<file path="config.mk">
export PLATFORM = asap7
export DESIGN_NAME = program_loader
export DESIGN_NICKNAME = d
export VERILOG_FILES = /design/src/rtl/program_loader.sv
export SDC_FILE = /design/constraint.sdc
export NUM_CORES = 1
export LEC_CHECK = 0
export BUFFER_PORTS_ARGS = -buffer_cell BUFx4_ASAP7_75t_R
export CAP_MARGIN = 20
export CORE_AREA = 2.5 2.5 13.5 13.7
export CORNER = WC
export DETAILED_ROUTE_END_ITERATION = 8
export DIE_AREA = 0 0 16 16.2
export PLACE_DENSITY_LB_ADDON = 0.08
export SLEW_MARGIN = 25
export SYNTH_ARGS = -nofsm -noshare
export SYNTH_HDL_FRONTEND = slang
export SYNTH_SLANG_ARGS = --single-unit
</file>
<file path="constraint.sdc">
# times in ps, capacitances in fF
create_clock -name clk -period 410 [get_ports clk]
set_input_delay 61.5 -clock clk [delete_from_list [all_inputs] [get_ports clk]]
set_output_delay 61.5 -clock clk [all_outputs]
set_load 0.5 [all_outputs]
</file>
<file path="src/rtl/program_loader.sv">
// Receives a framed program image over a byte stream, writes it into instruction
// memory with the CPU stalled, then loads the entry PC once the checksum matches.
module program_loader #(
  parameter int ADDR_W  = 8,
  parameter int CSUM_EN = 1
) (
  input  logic              clk,
  input  logic              reset,
  input  logic              start,
  input  logic [7:0]        byte_in,
  input  logic              byte_valid,
  output logic              byte_ready,
  output logic              imem_we,
  output logic [ADDR_W-1:0] imem_addr,
  output logic [7:0]        imem_wdata,
  output logic              cpu_stall,
  output logic              pc_load_n,
  output logic [ADDR_W-1:0] pc_load_val,
  output logic              busy,
  output logic              done,
  output logic              err,
  output logic [2:0]        fsm_state
);

  localparam logic [2:0] S_IDLE      = 3'd0;
  localparam logic [2:0] S_HDR_BASE  = 3'd1;
  localparam logic [2:0] S_HDR_LEN   = 3'd2;
  localparam logic [2:0] S_HDR_ENTRY = 3'd3;
  localparam logic [2:0] S_DATA      = 3'd4;
  localparam logic [2:0] S_CSUM      = 3'd5;
  localparam logic [2:0] S_LOAD_PC   = 3'd6;

  // Stream handshake: a byte transfers on a rising edge where byte_valid and
  // byte_ready are both high; byte_ready is registered and high only in receive states.
  logic [2:0]        state;
  logic [ADDR_W-1:0] ptr;
  logic [7:0]        count;
  logic [7:0]        csum;
  logic              take;

  assign take      = byte_valid && byte_ready;
  assign fsm_state = state;

  always_ff @(posedge clk) begin
    if (reset) begin
      state       <= S_IDLE;
      ptr         <= '0;
      count       <= 8'd0;
      csum        <= 8'd0;
      byte_ready  <= 1'b0;
      imem_we     <= 1'b0;
      imem_addr   <= '0;
      imem_wdata  <= 8'd0;
      cpu_stall   <= 1'b0;
      pc_load_n   <= 1'b1;
      pc_load_val <= '0;
      busy        <= 1'b0;
      done        <= 1'b0;
      err         <= 1'b0;
    end else begin
      imem_we   <= 1'b0;
      done      <= 1'b0;
      pc_load_n <= 1'b1;
      case (state)
        S_IDLE: begin
          if (start) begin
            state      <= S_HDR_BASE;
            byte_ready <= 1'b1;
            busy       <= 1'b1;
            cpu_stall  <= 1'b1;
            err        <= 1'b0;
            csum       <= 8'd0;
          end
        end
        S_HDR_BASE: begin
          if (take) begin
            ptr   <= ADDR_W'(byte_in);
            csum  <= csum ^ byte_in;
            state <= S_HDR_LEN;
          end
        end
        S_HDR_LEN: begin
          if (take) begin
            count <= byte_in;
            csum  <= csum ^ byte_in;
            state <= S_HDR_ENTRY;
          end
        end
        S_HDR_ENTRY: begin
          if (take) begin
            pc_load_val <= ADDR_W'(byte_in);
            csum        <= csum ^ byte_in;
            state       <= (count != 8'd0) ? S_DATA : S_CSUM;
          end
        end
        S_DATA: begin
          // The write lands one cycle after the byte is accepted.
          if (take) begin
            imem_we    <= 1'b1;
            imem_addr  <= ptr;
            imem_wdata <= byte_in;
            ptr        <= ptr + ADDR_W'(1);
            count      <= count - 8'd1;
            csum       <= csum ^ byte_in;
            if (count == 8'd1) state <= S_CSUM;
          end
        end
        S_CSUM: begin
          if (take) begin
            byte_ready <= 1'b0;
            if ((byte_in == csum) || (CSUM_EN == 0)) begin
              state     <= S_LOAD_PC;
              pc_load_n <= 1'b0;
            end else begin
              state     <= S_IDLE;
              err       <= 1'b1;
              busy      <= 1'b0;
              cpu_stall <= 1'b0;
            end
          end
        end
        S_LOAD_PC: begin
          state     <= S_IDLE;
          done      <= 1'b1;
          busy      <= 1'b0;
          cpu_stall <= 1'b0;
        end
        default: begin
          state      <= S_IDLE;
          byte_ready <= 1'b0;
          busy       <= 1'b0;
          cpu_stall  <= 1'b0;
        end
      endcase
    end
  end

endmodule

</file>
<file path="asap7_excerpts/config.mk">
# Excerpt of asap7/config.mk
# The design's config.mk overrides what is set with ?=.
export DONT_USE_CELLS          = *x1p*_ASAP7* *xp*_ASAP7*
export DONT_USE_CELLS          += SDF* ICG*
export IO_PLACER_H             ?= M4
export IO_PLACER_V             ?= M5
export PLACE_DENSITY ?= 0.60
export MIN_ROUTING_LAYER       ?= M2
export MIN_CLK_ROUTING_LAYER   ?= M4
export MAX_ROUTING_LAYER       ?= M7
</file>
<file path="asap7_excerpts/tech.lef">
# Excerpt of asap7/lef/asap7_tech_1x_201209.lef
LAYER M2
  TYPE ROUTING ;
  DIRECTION HORIZONTAL ;
  WIDTH 0.018 ;
  PITCH 0.045 0.036 ;
END M2
LAYER M3
  TYPE ROUTING ;
  DIRECTION VERTICAL ;
  PITCH 0.036 ;
  WIDTH 0.018 ;
END M3
LAYER M4
  TYPE ROUTING ;
  DIRECTION HORIZONTAL ;
  PITCH 0.048 ;
  WIDTH 0.024 ;
END M4
LAYER M5
  TYPE ROUTING ;
  DIRECTION VERTICAL ;
  PITCH 0.048 ;
  WIDTH 0.024 ;
END M5
LAYER M6
  TYPE ROUTING ;
  DIRECTION HORIZONTAL ;
  PITCH 0.064 ;
  WIDTH 0.032 ;
END M6
LAYER M7
  TYPE ROUTING ;
  DIRECTION VERTICAL ;
  PITCH 0.064 ;
  WIDTH 0.032 ;
  TYPE ROUTING ;
  DIRECTION VERTICAL ;
END M7
# Excerpt of asap7/lef/asap7sc7p5t_28_R_1x_220121a.lef
SITE asap7sc7p5t
  CLASS CORE ;
  SIZE 0.054 BY 0.270 ;
END asap7sc7p5t
</file>
<file path="asap7_excerpts/setRC.tcl">
# Excerpt of asap7/setRC.tcl
# kohm/um and fF/um, for estimates until the routed wires are extracted.
set_layer_rc -layer M2 -resistance 4.62311E-02 -capacitance 1.84542E-01
set_layer_rc -layer M3 -resistance 3.63251E-02 -capacitance 1.53955E-01
set_layer_rc -layer M4 -resistance 2.03083E-02 -capacitance 1.89434E-01
set_layer_rc -layer M5 -resistance 1.93005E-02 -capacitance 1.71593E-01
set_layer_rc -layer M6 -resistance 1.18619E-02 -capacitance 1.76146E-01
set_layer_rc -layer M7 -resistance 1.25311E-02 -capacitance 1.47030E-01
set_wire_rc -signal -resistance 3.23151E-02 -capacitance 1.73323E-01
set_wire_rc -clock -resistance 5.13971E-02 -capacitance 1.44549E-01
</file>
<file path="asap7_excerpts/cells.lib">
/* An excerpt, not the whole library; the values are those that the flow read. It holds, for a
   selection of cell families, the type with the most instances after synthesis of the first run. It
   also covers part of the worst setup path after layout of the first run. Delay tables are given
   for some arcs of that path. The other tables are samples, cut to their first index points. Units
   and nominal conditions, the same in each file, are given once. Other cells, attributes and tables
   are omitted. */
/* asap7/lib/NLDM/asap7sc7p5t_AO_RVT_SS_nldm_211120.lib.gz */
library (asap7sc7p5t_AO_RVT_SS_nldm_211120) {
  delay_model : table_lookup;
  capacitive_load_unit (1,ff);
  leakage_power_unit : "1pW";
  time_unit : "1ps";
  voltage_unit : "1V";
  nom_temperature : 100;
  nom_voltage : 0.63;
  operating_conditions (PVT_0P63V_100C) {
    process : 1;
    temperature : 100;
    voltage : 0.63;
  }
  lu_table_template (delay_template_7x7_x1) {
    variable_1 : input_net_transition;
    variable_2 : total_output_net_capacitance;
  }
  cell (AOI21x1_ASAP7_75t_R) {
    area : 0.11664;
    pin (Y) {
      direction : output;
      function : "(!A1 * !B) + (!A2 * !B)";
      timing () {
        related_pin : "A1";
        timing_sense : negative_unate;
        timing_type : combinational;
        cell_rise (delay_template_7x7_x1) {
          index_1 ("5, 10, 20, 40, 80, 160, 320");
          index_2 ("0.36, 0.72, 1.44, 2.88, 5.76, 11.52, 23.04");
          values ( \
            "12.0445, 14.5027, 19.2358, 28.4941, 46.7844, 83.2488, 156.093", \
            "13.2334, 15.7095, 20.5111, 29.8034, 48.1686, 84.6802, 157.545", \
            "15.4834, 18.0804, 22.9073, 32.2839, 50.7573, 87.3244, 160.186", \
            "18.338, 21.5428, 27.2015, 37.0366, 55.6323, 92.2663, 165.26", \
            "22.2582, 26.2221, 33.3225, 45.2268, 65.6688, 102.351, 175.213", \
            "27.0795, 32.3916, 41.392, 56.5063, 81.243, 122.279, 195.439", \
            "33.5849, 40.2557, 51.9397, 71.538, 102.862, 152.812, 235.795" \
          );
        }
      }
    }
    pin (A1) {
      direction : input;
      capacitance : 1.02945;
      rise_capacitance : 1.02081;
      fall_capacitance : 1.02945;
    }
    pin (A2) {
      direction : input;
      capacitance : 0.885352;
      rise_capacitance : 0.885352;
      fall_capacitance : 0.883103;
    }
    pin (B) {
      direction : input;
      capacitance : 1.06635;
      rise_capacitance : 1.06635;
      fall_capacitance : 1.06424;
    }
  }
}
/* asap7/lib/NLDM/asap7sc7p5t_INVBUF_RVT_SS_nldm_220122.lib.gz */
library (asap7sc7p5t_INVBUF_RVT_SS_nldm_211120) {
  cell (BUFx2_ASAP7_75t_R) {
    area : 0.0729;
    leakage_power () {
      value : 1885.9;
    }
    pin (Y) {
      direction : output;
      function : "A";
    }
    pin (A) {
      direction : input;
      capacitance : 0.5065;
      rise_capacitance : 0.5065;
      fall_capacitance : 0.506375;
    }
  }
  cell (INVx1_ASAP7_75t_R) {
    area : 0.04374;
    leakage_power () {
      value : 707.158;
    }
    pin (Y) {
      direction : output;
      function : "!A";
    }
    pin (A) {
      direction : input;
      capacitance : 0.578766;
      rise_capacitance : 0.578766;
      fall_capacitance : 0.578112;
    }
  }
}
/* asap7/lib/NLDM/asap7sc7p5t_SEQ_RVT_SS_nldm_220123.lib */
library (asap7sc7p5t_SEQ_RVT_SS_nldm_220123) {
  lu_table_template (delay_template_7x7) {
    variable_1 : input_net_transition;
    variable_2 : total_output_net_capacitance;
  }
  power_lut_template (passive_power_template_7x1) {
    variable_1 : input_transition_time;
  }
  cell (DFFHQNx1_ASAP7_75t_R) {
    area : 0.2916;
    leakage_power () {
      value : 3148.24;
    }
    pin (QN) {
      direction : output;
      function : "IQN";
      timing () {
        related_pin : "CLK";
        timing_sense : non_unate;
        timing_type : rising_edge;
        cell_fall (delay_template_7x7) {
          index_1 ("5, 10, 20, 40, 80, 160, 320");
          index_2 ("0.72, 1.44, 2.88, 5.76, 11.52, 23.04, 46.08");
          values ( \
            "68.9433, 77.2515, 90.3294, 109.369, 140.568, 197.644, 309.42", \
            "70.7562, 79.0601, 92.1511, 111.196, 142.39, 199.458, 311.233", \
            "74.375, 82.6789, 95.7604, 114.813, 145.952, 203.077, 314.854", \
            "81.2066, 89.5065, 102.591, 121.647, 152.842, 209.916, 321.694", \
            "91.8459, 100.137, 113.216, 132.27, 163.476, 220.554, 332.333", \
            "106.723, 115.02, 128.135, 147.19, 178.431, 235.508, 347.295", \
            "127.73, 135.986, 149.019, 168.13, 199.333, 256.593, 368.331" \
          );
        }
      }
    }
    pin (CLK) {
      direction : input;
      capacitance : 0.446638;
      rise_capacitance : 0.446567;
      fall_capacitance : 0.446638;
      internal_power () {
        when : "(!D * !QN)";
        fall_power (passive_power_template_7x1) {
          index_1 ("5, 10");
          values ( \
            "0.451302, 0.449199" \
          );
        }
      }
    }
    pin (D) {
      direction : input;
      capacitance : 0.524726;
      rise_capacitance : 0.524726;
      fall_capacitance : 0.518657;
    }
    ff (IQN,IQNN) {
      clocked_on : "CLK";
      next_state : "!D";
    }
  }
}
/* asap7/lib/NLDM/asap7sc7p5t_SIMPLE_RVT_SS_nldm_211120.lib.gz */
library (asap7sc7p5t_SIMPLE_RVT_SS_nldm_211120) {
  lu_table_template (delay_template_7x7_x1) {
    variable_1 : input_net_transition;
    variable_2 : total_output_net_capacitance;
  }
  cell (OR5x1_ASAP7_75t_R) {
    area : 0.11664;
    pin (Y) {
      direction : output;
      function : "(A) + (B) + (C) + (D) + (E)";
      timing () {
        related_pin : "E";
        timing_sense : positive_unate;
        timing_type : combinational;
        cell_fall (delay_template_7x7_x1) {
          index_1 ("5, 10, 20, 40, 80, 160, 320");
          index_2 ("0.72, 1.44, 2.88, 5.76, 11.52, 23.04, 46.08");
          values ( \
            "70.6392, 77.7301, 88.9244, 106.953, 137.914, 195.008, 306.718", \
            "71.802, 78.8959, 90.0949, 108.141, 139.049, 196.184, 307.888", \
            "73.7134, 80.7947, 91.9709, 110.042, 140.961, 198.074, 309.776", \
            "76.7967, 83.8743, 95.0801, 113.129, 144.065, 201.161, 312.884", \
            "81.9727, 89.0235, 100.183, 118.266, 149.24, 206.321, 318.036", \
            "88.1221, 95.5176, 107.078, 125.597, 156.849, 214.146, 325.878", \
            "95.083, 102.879, 114.881, 134.086, 166.15, 224.027, 336.241" \
          );
        }
      }
    }
    pin (A) {
      direction : input;
      capacitance : 0.483058;
      rise_capacitance : 0.483058;
      fall_capacitance : 0.480976;
    }
    pin (B) {
      direction : input;
      capacitance : 0.434739;
      rise_capacitance : 0.428503;
      fall_capacitance : 0.434739;
    }
    pin (C) {
      direction : input;
      capacitance : 0.433194;
      rise_capacitance : 0.425076;
      fall_capacitance : 0.433194;
    }
    pin (D) {
      direction : input;
      capacitance : 0.434474;
      rise_capacitance : 0.424912;
      fall_capacitance : 0.434474;
    }
    pin (E) {
      direction : input;
      capacitance : 0.47167;
      rise_capacitance : 0.461119;
      fall_capacitance : 0.47167;
    }
  }
}
</file>
# --- Use of the excerpt's cells after synthesis of the first run ---
synth_cells_by_type:
  columns: ["cell_type", "n", "total_area_um2"]
  rows:
  - ["DFFHQNx1", 57, 16.621]
  - ["BUFx2", 54, 3.937]
  - ["INVx1", 53, 2.318]
  - ["AOI21x1", 8, 0.933]
  - ["OR5x1", 4, 0.467]
  - ["types not in the excerpt (25)", 221, 22.672]
  - ["total", 397, 46.948]

# --- Cell delays on the worst setup path of the routed design of the first run ---
# Loads are pin plus wire capacitance. Wire resistance can move a delay away from a plain table lookup.
layout_launch:
  path_kind: "register to register"
  launch_clock_arrival_ps: 89.3
layout_arcs:
  columns: ["cell_type", "arc", "edge_in_out", "wire_delay_in_ps", "in_slew_ps", "load_fF", "cell_delay_ps", "out_arrival_ps"]
  rows:
  - ["DFFHQNx1", "CLK->QN", "rise->fall", 0.0, 33.1, 2.71, 98.6, 187.9]
  - ["XNOR2x1", "B->Y", "fall->fall", 0.2, 53.7, 0.60, 40.3, 228.4]
  - ["OR5x1", "C->Y", "fall->fall", 0.1, 21.3, 1.65, 78.9, 307.4]
  - ["OR5x1", "E->Y", "fall->fall", 0.4, 36.8, 2.22, 89.3, 397.0]
  - ["OR3x1", "A->Y", "fall->fall", 0.2, 43.4, 1.06, 52.1, 449.4]
  - ["AOI21x1", "A1->Y", "fall->rise", 0.0, 22.3, 0.59, 17.5, 467.0]
layout_path_end:
  arrival_time_ps: 467.0
  required_ps: 474.8
  setup_slack_ps: 7.8

==> metrics.md, run 1 <==
| Metric | Value |
|---|---|
| Yosys warns | 1 |
| Cells after Synth | 397 |
| Hold Path Class | primary input to register |
| Tcrit/Tclk final | 0.981 |
| Aggregate global-route resource usage | 0.0493 |
| DR vias | 3384 |
| Nets | 443 |
| CTS root buffer | BUFx4 |
| Port Buffers | 45 |
| Die height | 16.2 um |
| Syn Area/Cell | 0.118 um^2 |
| Clk slew on worst S/H paths | 33 ps |
| Seq/Total Area, Yosys | 0.354 |
| Fin area | 54.2 um^2 |
| CP endpoint kind | register |
| Hold Path Origin | start |
| Peak supply drop | 0.00285 V |
| FF-to-FF End | fsm_state[1] |
| Yosys cell types | 30 |
| Reg-to-reg slack, setup | 8 ps |
| Status | completed |
| Vias per inst | 6.56 |
| Slew @ Worst Pin | 154 ps |
| Final hold violations | 0 |
| Clock tree buffer depth | 2 |
| WP data arrival | 467 ps |
| Reg2reg path depth | 5 |
| IO Pins | 46 |
| FP Rows | 40 |
| Post-synthesis cell area | 46.9 um^2 |
| Util after Layout | 0.458 |
| Crit Path Category | register to register |
| Slew HR | 0.520 |
| Setup-failing EPs final | 0 |
| Worst EP required | 475 ps |
| Detail Route Antenna Nets | 0 |
| ANT cells | 0 |
| Core region area | 118 um^2 |
| Max cap viols | 0 |
| # DRC | 0 |
| CTS tree | done |
| Gate power share | 0.171 |
| CTS buffer count | 9 |
| Share of cells above drive strength 1 | 0.394 |
| M2 WL | 499 um |
| H-tree level count | 3 |
| HPWL after DPL | 772 um |
| Slew Viols, Final | 0 |
| Internal | 0.206 mW |
| LEAKAGE | 790 nW |
| Clock latency on the worst-skew pair | 90 ps |
| Max frequency | 2490 MHz |
| Cell Pwr Density | 5270 mW/mm^2 |
| Initial DRC count | 86 |
| M3 WL | 449 um |
| Tmin final | 402 ps |
| DR WL/cell | 2.05 um |
| Vias in the first global route | 3093 |
| Commonest non-fill, non-tap cell in the layout | DFFHQNx1 |
| Initial Utilization | 0.397 |
| Cell taking the most area after synthesis | DFFHQNx1 |
| Crit path max fanout | 3 |
| Global-route wire length before repair | 1660 um |
| Reg2Reg Launch Point | csum[3] |
| #FFs+latches synth | 57 |
| DR pass1 iterations | 3 |
| CTS sink cnt | 57 |
| TNS Setup | 0 ps |
| DIE WIDTH | 16 um |
| P_sw | 0.0784 mW |
| Synth top area share | 0.354 |
| Hold Path Depth | 3 |
| Syn_nets | 409 |
| P&R area growth vs syn | 15.4% |
| Reg power frac | 0.479 |
| RSZ-0062 raised after global routing | false |
| Full die area | 259 um^2 |
| GR Overflow Total | 0 |
| Element type at the critical path start | register |
| WHS Endpoint | err |
| Clock Skew | 5.60 ps |
| Most frequent cells in the layout | DFFHQNx1, BUFx4, INVx1, AO21x1, OA211x2 |
| Part of the power in the clock network | 0.349 |
| M4 WL | 73 um |
| Area of placed instances | 52.1 um^2 |
| RePlAce Congestion | 0.530 |
| Switching share of total power | 0.275 |
| Largest net degree at the start of global routing | 33 |
| Critical path origin | csum[3] |
| Largest cells by area after synthesis | DFFHQNx1, BUFx2, OA211x2 |
| DRT Wirelength | 1060 um |
through the flow:
step | setup WS, ps | hold WS (ps) | std cells | power, mW
3_3_place_gp | 9.81 | 86.6 | 495 | 0.190
4_1_cts | 0.990 | 23.8 | 511 | 0.286
3_5_place_dp | 5.32 | 86.0 | 495 | 0.190
2_1_floorplan | 12.3 | 82.9 | 397 | 0.177
6_report | 7.84 | 25.3 | 516 | 0.285
5_1_grt | 0.0789 | 22.0 | 516 | 0.295
layout make-up:
class | instances | area (um^2)
sequential | 57 | 16.6
multi-input combinational | 225 | 23.4
clock buffer | 12 | 1.36
clock inverter | 4 | 0.292
inverter | 57 | 2.57
fill | 640 | 64.2
tap | 80 | 2.33
timing repair buffer | 81 | 7.58
flip-flops by register name, summed over array words and instances (netlist names), 3 cells and up:
name and cells:
imem_addr 8, fsm_state 3, imem_wdata 8, count 8, csum 8, pc_load_val 8
ptr 8
layer usage:
layer | vias up | global-route usage | part of all wire
M4 | 34 | 0.0169 | 0.069
M3 | 154 | 0.0831 | 0.42
M5 | 0 | 0.0186 | 0.036
M2 | 1807 | 0.123 | 0.47
M1 | 1389 | - | -
M7 | - | 0 | 0
M6 | 0 | 0 | 0
kinds of logic (layout without fill, tap and decap cells):
family,after synthesis,in the layout,share of synthesized area
buffers and inverters,115,154,0.147
XOR/XNOR,11,11,0.0385
AO/OA/AOI/OAI,119,119,0.274
AND/OR/NAND/NOR,95,95,0.187
flip-flops,57,57,0.354
cells in the mapped netlist, drive strengths merged:
master,instances
BUF,58
DFFHQN,57
INV,57
AO21,35
OA211,29
NAND2,20
OA21,18
AND3,16
NOR2,14
AND2,12
OR3,12
AO32,11
OAI21,11
XNOR2,9
AND4,8
AOI21,8
OR4,4
OR5,4
AOI211,3
OR2,3
AO221,2
AO22,2
XOR2,2
AND5,1
NAND3,1
worst max-delay path, cell delays in order (launching register included):
cell and delay, ps:
DFFHQNx1 99, XNOR2x1 40, OR5x1 79, OR5x1 89, OR3x1 52, AOI21x1 18
how the worst max path moves through the flow:
stage | end | cells past startpoint
after global placement | fsm_state[1] | 6
final | fsm_state[1] | 5
after detailed placement | csum[6] | 6
after global routing | fsm_state[1] | 5
after floorplan | csum[7] | 7
after CTS | csum[5] | 6
what timing repair did:
| action | CTS | global route |
|---|---|---|
| hold endpoints to repair | 0 | 0 |
| endpoints found under the setup margin | 0 | 7 |
| hold buffers | 0 | 0 |
| setup buffers | 0 | 5 |
| resized for setup | 0 | 0 |
power groups by stage:
stage / clock (mW) / combinational (mW) / sequential, mW
finish: 0.0997 / 0.0489 / 0.137
global route: 0.106 / 0.0518 / 0.137
CTS: 0.101 / 0.0482 / 0.137
detailed placement: 0 / 0.0480 / 0.142
global placement: 0 / 0.0481 / 0.142
floorplan: 0 / 0.0355 / 0.141
Power figures use the tool's default switching activity.
==> run 2, diff against run 1 <==
==> constraint.sdc (replaced) <==
# times in ps, capacitances in fF
create_clock -name clk -period 400 [get_ports clk]
set_input_delay 60 -clock clk [delete_from_list [all_inputs] [get_ports clk]]
set_output_delay 60 -clock clk [all_outputs]
set_load 0.5 [all_outputs]
==> run 2 against run 1 <==
- maximum frequency up 1.5%
- non-clock buffer count up 9
- clock skew up 0.068 ps
- register-to-register slack worse by 4 ps
- routed wire length down 0.38%
- core utilization up 0.74 points
- cell count up 1.7%
- global-route usage about the same
- largest cell class unchanged
- largest power group unchanged
==> metrics.md, run 2 (synthesized netlist as in run 1, its figures left out) <==
| Metric | Value |
|---|---|
| # DRC | 0 (unchanged) |
| M3 WL | 446 um (-0.67%) |
| DR WL/cell | 2.01 um (-2.1%) |
| Crit-path max cell delay | 92 ps (-6 ps) |
| Hold Path Class | primary input to register |
| Initial DRC count | 82 (-4.7%) |
| DR pass1 iterations | 4 (+1) |
| M2 WL | 496 um (-0.60%) |
| CP delay by family, top | simple AND/OR/NAND/NOR gates |
| Aggregate global-route resource usage | 0.0494 (+0.000104) |
| Detail Route Antenna Nets | 0 (unchanged) |
| Port Buffers | 45 (unchanged) |
| CTS buffer count | 9 (unchanged) |
| CTS sink cnt | 57 (unchanged) |
| GR Overflow Total | 0 (unchanged) |
| Worst EP required | 463 ps (-12 ps) |
| Nets | 452 (+2.0%) |
| H-tree level count | 3 (unchanged) |
| DR vias | 3404 (+0.59%) |
| Max frequency | 2520 MHz (+1.5%) |
| Largest net degree at the start of global routing | 33 (unchanged) |
| Core region area | 118 um^2 (unchanged) |
| M4 WL | 78 um (+6.8%) |
| Final Non-Filler Cells | 525 (+1.7%) |
| Initial Utilization | 0.397 (unchanged) |
| Final hold violations | 0 (unchanged) |
| Die height | 16.2 um (unchanged) |
| WP data arrival | 459 ps (-8 ps) |
| Clock tree buffer depth | 2 (unchanged) |
| Most frequent cells in the layout | DFFHQNx1, BUFx4, INVx1, AO21x1, BUFx2 |
| Commonest non-fill, non-tap cell in the layout | DFFHQNx1 |
| Share of cells above drive strength 1 | 0.407 (+0.0122) |
| Slew @ Worst Pin | 163 ps (+9.11 ps) |
| Element type at the critical path start | register |
| Vias in the first global route | 3125 (+1.0%) |
| Status | completed |
| Slowest library cell on the worst path | DFFHQNx1 |
| Full die area | 259 um^2 (unchanged) |
| Crit Path Category | register to register |
| ANT cells | 0 (unchanged) |
| Post-placement cell count | 503 (+1.6%) |
| Clk slew on worst S/H paths | 31 ps (-2 ps) |
| Crit path max fanout | 3 (unchanged) |
| CTS tree | done |
| Clock latency on the worst-skew pair | 89 ps (about the same) |
| Vias per inst | 6.48 (-1.1%) |
| Tcrit/Tclk final | 0.990 (+0.00930) |
| Hold slack | 23.7 ps (-1.54 ps) |
| Fill count | 643 (+0.47%) |
| Setup-failing EPs final | 0 (unchanged) |
| Crit-path cells | XNOR2x2 -> OR4x1 -> OR5x1 -> OR3x1 -> AOI21x1 |
| Buf/Inv on CP | 0 (unchanged) |
| IO Pins | 46 (unchanged) |
| Cell Pwr Density | 5420 mW/mm^2 (+2.9%) |
| Slew Viols, Final | 0 (unchanged) |
| Clock Skew | 5.66 ps (+0.0684 ps) |
| Multi-input gate area | 23.4 um^2 (unchanged) |
| LEAKAGE | 814 nW (+3.0%) |
| FP Rows | 40 (unchanged) |
| P&R area growth vs syn | 17.3% |
| Storage cell area | 16.6 um^2 (unchanged) |
| HPWL after DPL | 770 um (-0.18%) |
| Tmin final | 396 ps (-6.09 ps) |
| Max cap viols | 0 (unchanged) |
| DIE WIDTH | 16 um (unchanged) |
| CP endpoint kind | register |
| Peak supply drop | 0.00246 V (-14%) |
| RSZ-0062 raised after global routing | true |
| DRT Wirelength | 1060 um (-0.38%) |
| RePlAce Congestion | 0.533 (+0.66%) |
| CTS root buffer | BUFx4 |
| Global-route wire length before repair | 1660 um (+0.30%) |
| Slew HR | 0.491 (-0.0285) |
==> run 2: cell types whose count changed in the layout (fill, tap and decap cells not counted) <==
cell,change
BUFx6f,+1
BUFx3,+4
BUFx4f,-1
INVx3,-3
BUFx2,+7
BUFx10,+1
==> run 2: final timing paths <==
check / start / endpoint / slack (ps) / cells past startpoint
worst max-delay path: csum[0] / fsm_state[1] / 4 / 5
worst min-delay path: start / err / 24 / 3
worst max register to register: csum[0] / fsm_state[1] / 4 / 5
worst min register to register: imem_addr[0] / imem_addr[0] / 88 / 1
==> run 2: worst min-delay path: stages <==
cell	delay (ps)
BUFx4	31
AO21x1	29
AOI21x1	14
==> run 2: what timing repair did <==
action,in CTS,in global routing
cloned,0,0
pin swaps,0,2
gates resized for setup,1,2
setup endpoints to repair,2,16
hold buffers,0,0
setup buffers,2,4
==> run 2: metrics by stage <==
| stage | power, mW | utilization | setup slack (ps) | area (um^2) | setup TNS (ps) |
|---|---|---|---|---|---|
| 2_1_floorplan | 0.181 | - | 2.34 | 46.9 | 0 |
| 3_3_place_gp | 0.196 | 0.446 | 2.71 | 52.8 | 0 |
| 3_5_place_dp | 0.196 | 0.446 | 0.724 | 52.8 | 0 |
| 4_1_cts | 0.301 | 0.462 | 3.12 | 54.7 | 0 |
| 5_1_grt | 0.308 | 0.465 | -0.425 | 55.1 | -0.425 |
| 6_report | 0.298 | 0.465 | 3.93 | 55.1 | 0 |
==> run 2: per-layer routing <==
metal / GRT usage / vias to the layer above / part of all wire
M1: - / 1408 / -
M2: 0.125 / 1824 / 0.47
M3: 0.0822 / 137 / 0.42
M4: 0.0175 / 35 / 0.074
M5: 0.0174 / 0 / 0.032
M6: 0 / 0 / 0
M7: 0 / - / 0
==> run 2: area by class of cell <==
class                   count  share of cell area
multi-input cells         225               0.426
flip-flops and latches     57               0.302
repair buffers             90               0.152
inverters                  57              0.0466
well taps                  80              0.0424
clock buffers              15              0.0302
clock inverters             1             0.00132
==> run 2: report_power, final <==
group	internal, mW	switching (mW)
registers	0.137	0.00260
clock network	0.0579	0.0491
logic	0.0251	0.0257
==> run 3, diff against run 2 <==
--- a/config.mk
+++ b/config.mk
@@ -12,6 +12,7 @@
 export DETAILED_ROUTE_END_ITERATION = 8
 export DIE_AREA = 0 0 16 16.2
 export PLACE_DENSITY_LB_ADDON = 0.08
+export RECOVER_POWER = 100
 export SLEW_MARGIN = 25
 export SYNTH_ARGS = -nofsm -noshare
 export SYNTH_HDL_FRONTEND = slang
==> run 3 against run 2 <==
- clock power about the same
- design area about the same
- global-route usage unchanged
- register-to-register slack about the same
- clock skew unchanged
- sequential cell count unchanged
- worst setup slack unchanged
- die area unchanged
- cell count unchanged
- largest power group unchanged
- highest routed layer unchanged
==> metrics.md, run 3 (synthesized netlist as in run 1, its figures left out) <==
| Metric | Value |
|---|---|
| RePlAce Congestion | 0.533 (unchanged) |
| Max frequency | 2520 MHz (unchanged) |
| Fill count | 644 (+0.16%) |
| Hold Path Class | primary input to register |
| Peak supply drop | 0.00246 V (about the same) |
| Most frequent cells in the layout | DFFHQNx1, INVx1, BUFx4, AO21x1, BUFx2 |
| GR Overflow Total | 0 (unchanged) |
| Hold Path Depth | 3 (unchanged) |
| TNS Setup | 0 ps (unchanged) |
| Worst EP required | 463 ps (about the same) |
| Tmin final | 396 ps (unchanged) |
| Post-placement cell count | 503 (unchanged) |
| Full die area | 259 um^2 (unchanged) |
| CTS tree | done |
| CP delay by family, top | simple AND/OR/NAND/NOR gates |
| Port Buffers | 45 (unchanged) |
| Buf/Inv on CP | 0 (unchanged) |
| Part of the power in the clock network | 0.359 (about the same) |
| Area of placed instances | 52.8 um^2 (unchanged) |
| Reg power frac | 0.469 (about the same) |
| DR WL/cell | 2.01 um (unchanged) |
| Nets | 452 (unchanged) |
| Die height | 16.2 um (unchanged) |
| CTS sink cnt | 57 (unchanged) |
| LEAKAGE | 811 nW (-0.29%) |
| Initial Utilization | 0.397 (unchanged) |
| Clock tree buffer depth | 2 (unchanged) |
| Storage cell area | 16.6 um^2 (unchanged) |
| Clock latency on the worst-skew pair | 89 ps (about the same) |
| Status | completed |
| Post-CTS Hold Fix Bufs | 0 (unchanged) |
| DR pass1 iterations | 4 (unchanged) |
| Commonest non-fill, non-tap cell in the layout | DFFHQNx1 |
| ANT cells | 0 (unchanged) |
| Reg2reg path depth | 5 (unchanged) |
| Tcrit/Tclk final | 0.990 (unchanged) |
| Setup WS post-layout | 3.93 ps (unchanged) |
| Element type at the critical path start | register |
| Internal | 0.220 mW (about the same) |
| Switching share of total power | 0.259 (about the same) |
| Fin area | 55.0 um^2 (about the same) |
| RSZ-0062 raised after global routing | true |
| Levels on crit path | 5 (unchanged) |
| Cell Pwr Density | 5420 mW/mm^2 (about the same) |
| Vias per inst | 6.48 (unchanged) |
| Final hold violations | 0 (unchanged) |
| DR vias | 3404 (unchanged) |
| Crit-path max cell delay | 92 ps (about the same) |
| Global-route wire length before repair | 1660 um (unchanged) |
| Slowest library cell on the worst path | DFFHQNx1 |
| CP endpoint kind | register |
| Dpl ws | 0.724 ps (unchanged) |
| Crit Path Category | register to register |
| FP Rows | 40 (unchanged) |
| Share of cells above drive strength 1 | 0.402 (-0.00449) |
| Detail Route Antenna Nets | 0 (unchanged) |
| Clk slew on worst S/H paths | 31 ps (about the same) |
| P&R area growth vs syn | 17.2% (about the same) |
| Clock Skew | 5.66 ps (unchanged) |
| CTS root buffer | BUFx4 |
| Crit-path cells | XNOR2x2 -> OR4x1 -> OR5x1 -> OR3x1 -> AOI21x1 |
| Final Non-Filler Cells | 525 (unchanged) |
| Initial DRC count | 82 (unchanged) |
| DIE WIDTH | 16 um (unchanged) |
| # DRC | 0 (unchanged) |
| Crit path max fanout | 3 (unchanged) |
| Max cap viols | 0 (unchanged) |
| H-tree level count | 3 (unchanged) |
| Hold slack | 23.7 ps (unchanged) |
| Core region area | 118 um^2 (unchanged) |
| HPWL after DPL | 770 um (unchanged) |
| P_sw | 0.0773 mW (-0.14%) |
| Multi-input gate area | 23.4 um^2 (unchanged) |
| Slew Viols, Final | 0 (unchanged) |
| Vias in the first global route | 3125 (unchanged) |
| Setup-failing EPs final | 0 (unchanged) |
| Largest net degree at the start of global routing | 33 (unchanged) |
| IO Pins | 46 (unchanged) |
| Slew HR | 0.491 (unchanged) |
| Aggregate global-route resource usage | 0.0494 (unchanged) |
| Slew @ Worst Pin | 163 ps (unchanged) |
| CTS buffer count | 9 (unchanged) |
| DRT Wirelength | 1060 um (unchanged) |
| Gate power share | 0.172 (about the same) |
| WP data arrival | 459 ps (about the same) |
## run 3: layout make-up
cell class | count | share of cell area
clock buffer | 15 | 0.0302
clock inverter | 1 | 0.00133
inverter | 57 | 0.0461
multi-input combinational | 225 | 0.426
sequential | 57 | 0.302
tap | 80 | 0.0424
timing repair buffer | 90 | 0.152
## run 3: timing repair
item                                    CTS  global route
gates resized for setup                   1             2
endpoints found under the setup margin    2            16
pin swaps                                 0             2
setup buffers                             2             4
## run 3: path summary, 6_finish.rpt
kind	from	endpoint	slack [ps]
min reg2reg	imem_addr[0]	imem_addr[0]	88
min	start	err	24
max reg2reg	csum[0]	fsm_state[1]	4
max	csum[0]	fsm_state[1]	4
## run 3: worst min-delay path, stage by stage
cell     delay [ps]
BUFx4            31
AO21x1           29
AOI21x1          14
## run 3: power groups by stage
stage / Combinational [mW] / Clock [mW] / Sequential (mW)
finish: 0.0514 / 0.107 / 0.140
CTS: 0.0517 / 0.109 / 0.140
global placement: 0.0510 / 0 / 0.145
global route: 0.0546 / 0.113 / 0.140
floorplan: 0.0364 / 0 / 0.145
detailed placement: 0.0510 / 0 / 0.145
## run 3: routing by layer
metal / wire length, um / track usage / up-vias
M5: 34 / 0.0174 / 0
M4: 78 / 0.0175 / 35
M2: 496 / 0.125 / 1824
M3: 446 / 0.0822 / 137
M1: - / - / 1408
M6: 0 / 0 / 0
M7: 0 / 0 / -
## run 3: stage by stage
| stage | power, mW | util |
|---|---|---|
| 2_1_floorplan | 0.181 | - |
| 3_3_place_gp | 0.196 | 0.446 |
| 3_5_place_dp | 0.196 | 0.446 |
| 4_1_cts | 0.301 | 0.462 |
| 5_1_grt | 0.308 | 0.465 |
| 6_report | 0.298 | 0.465 |
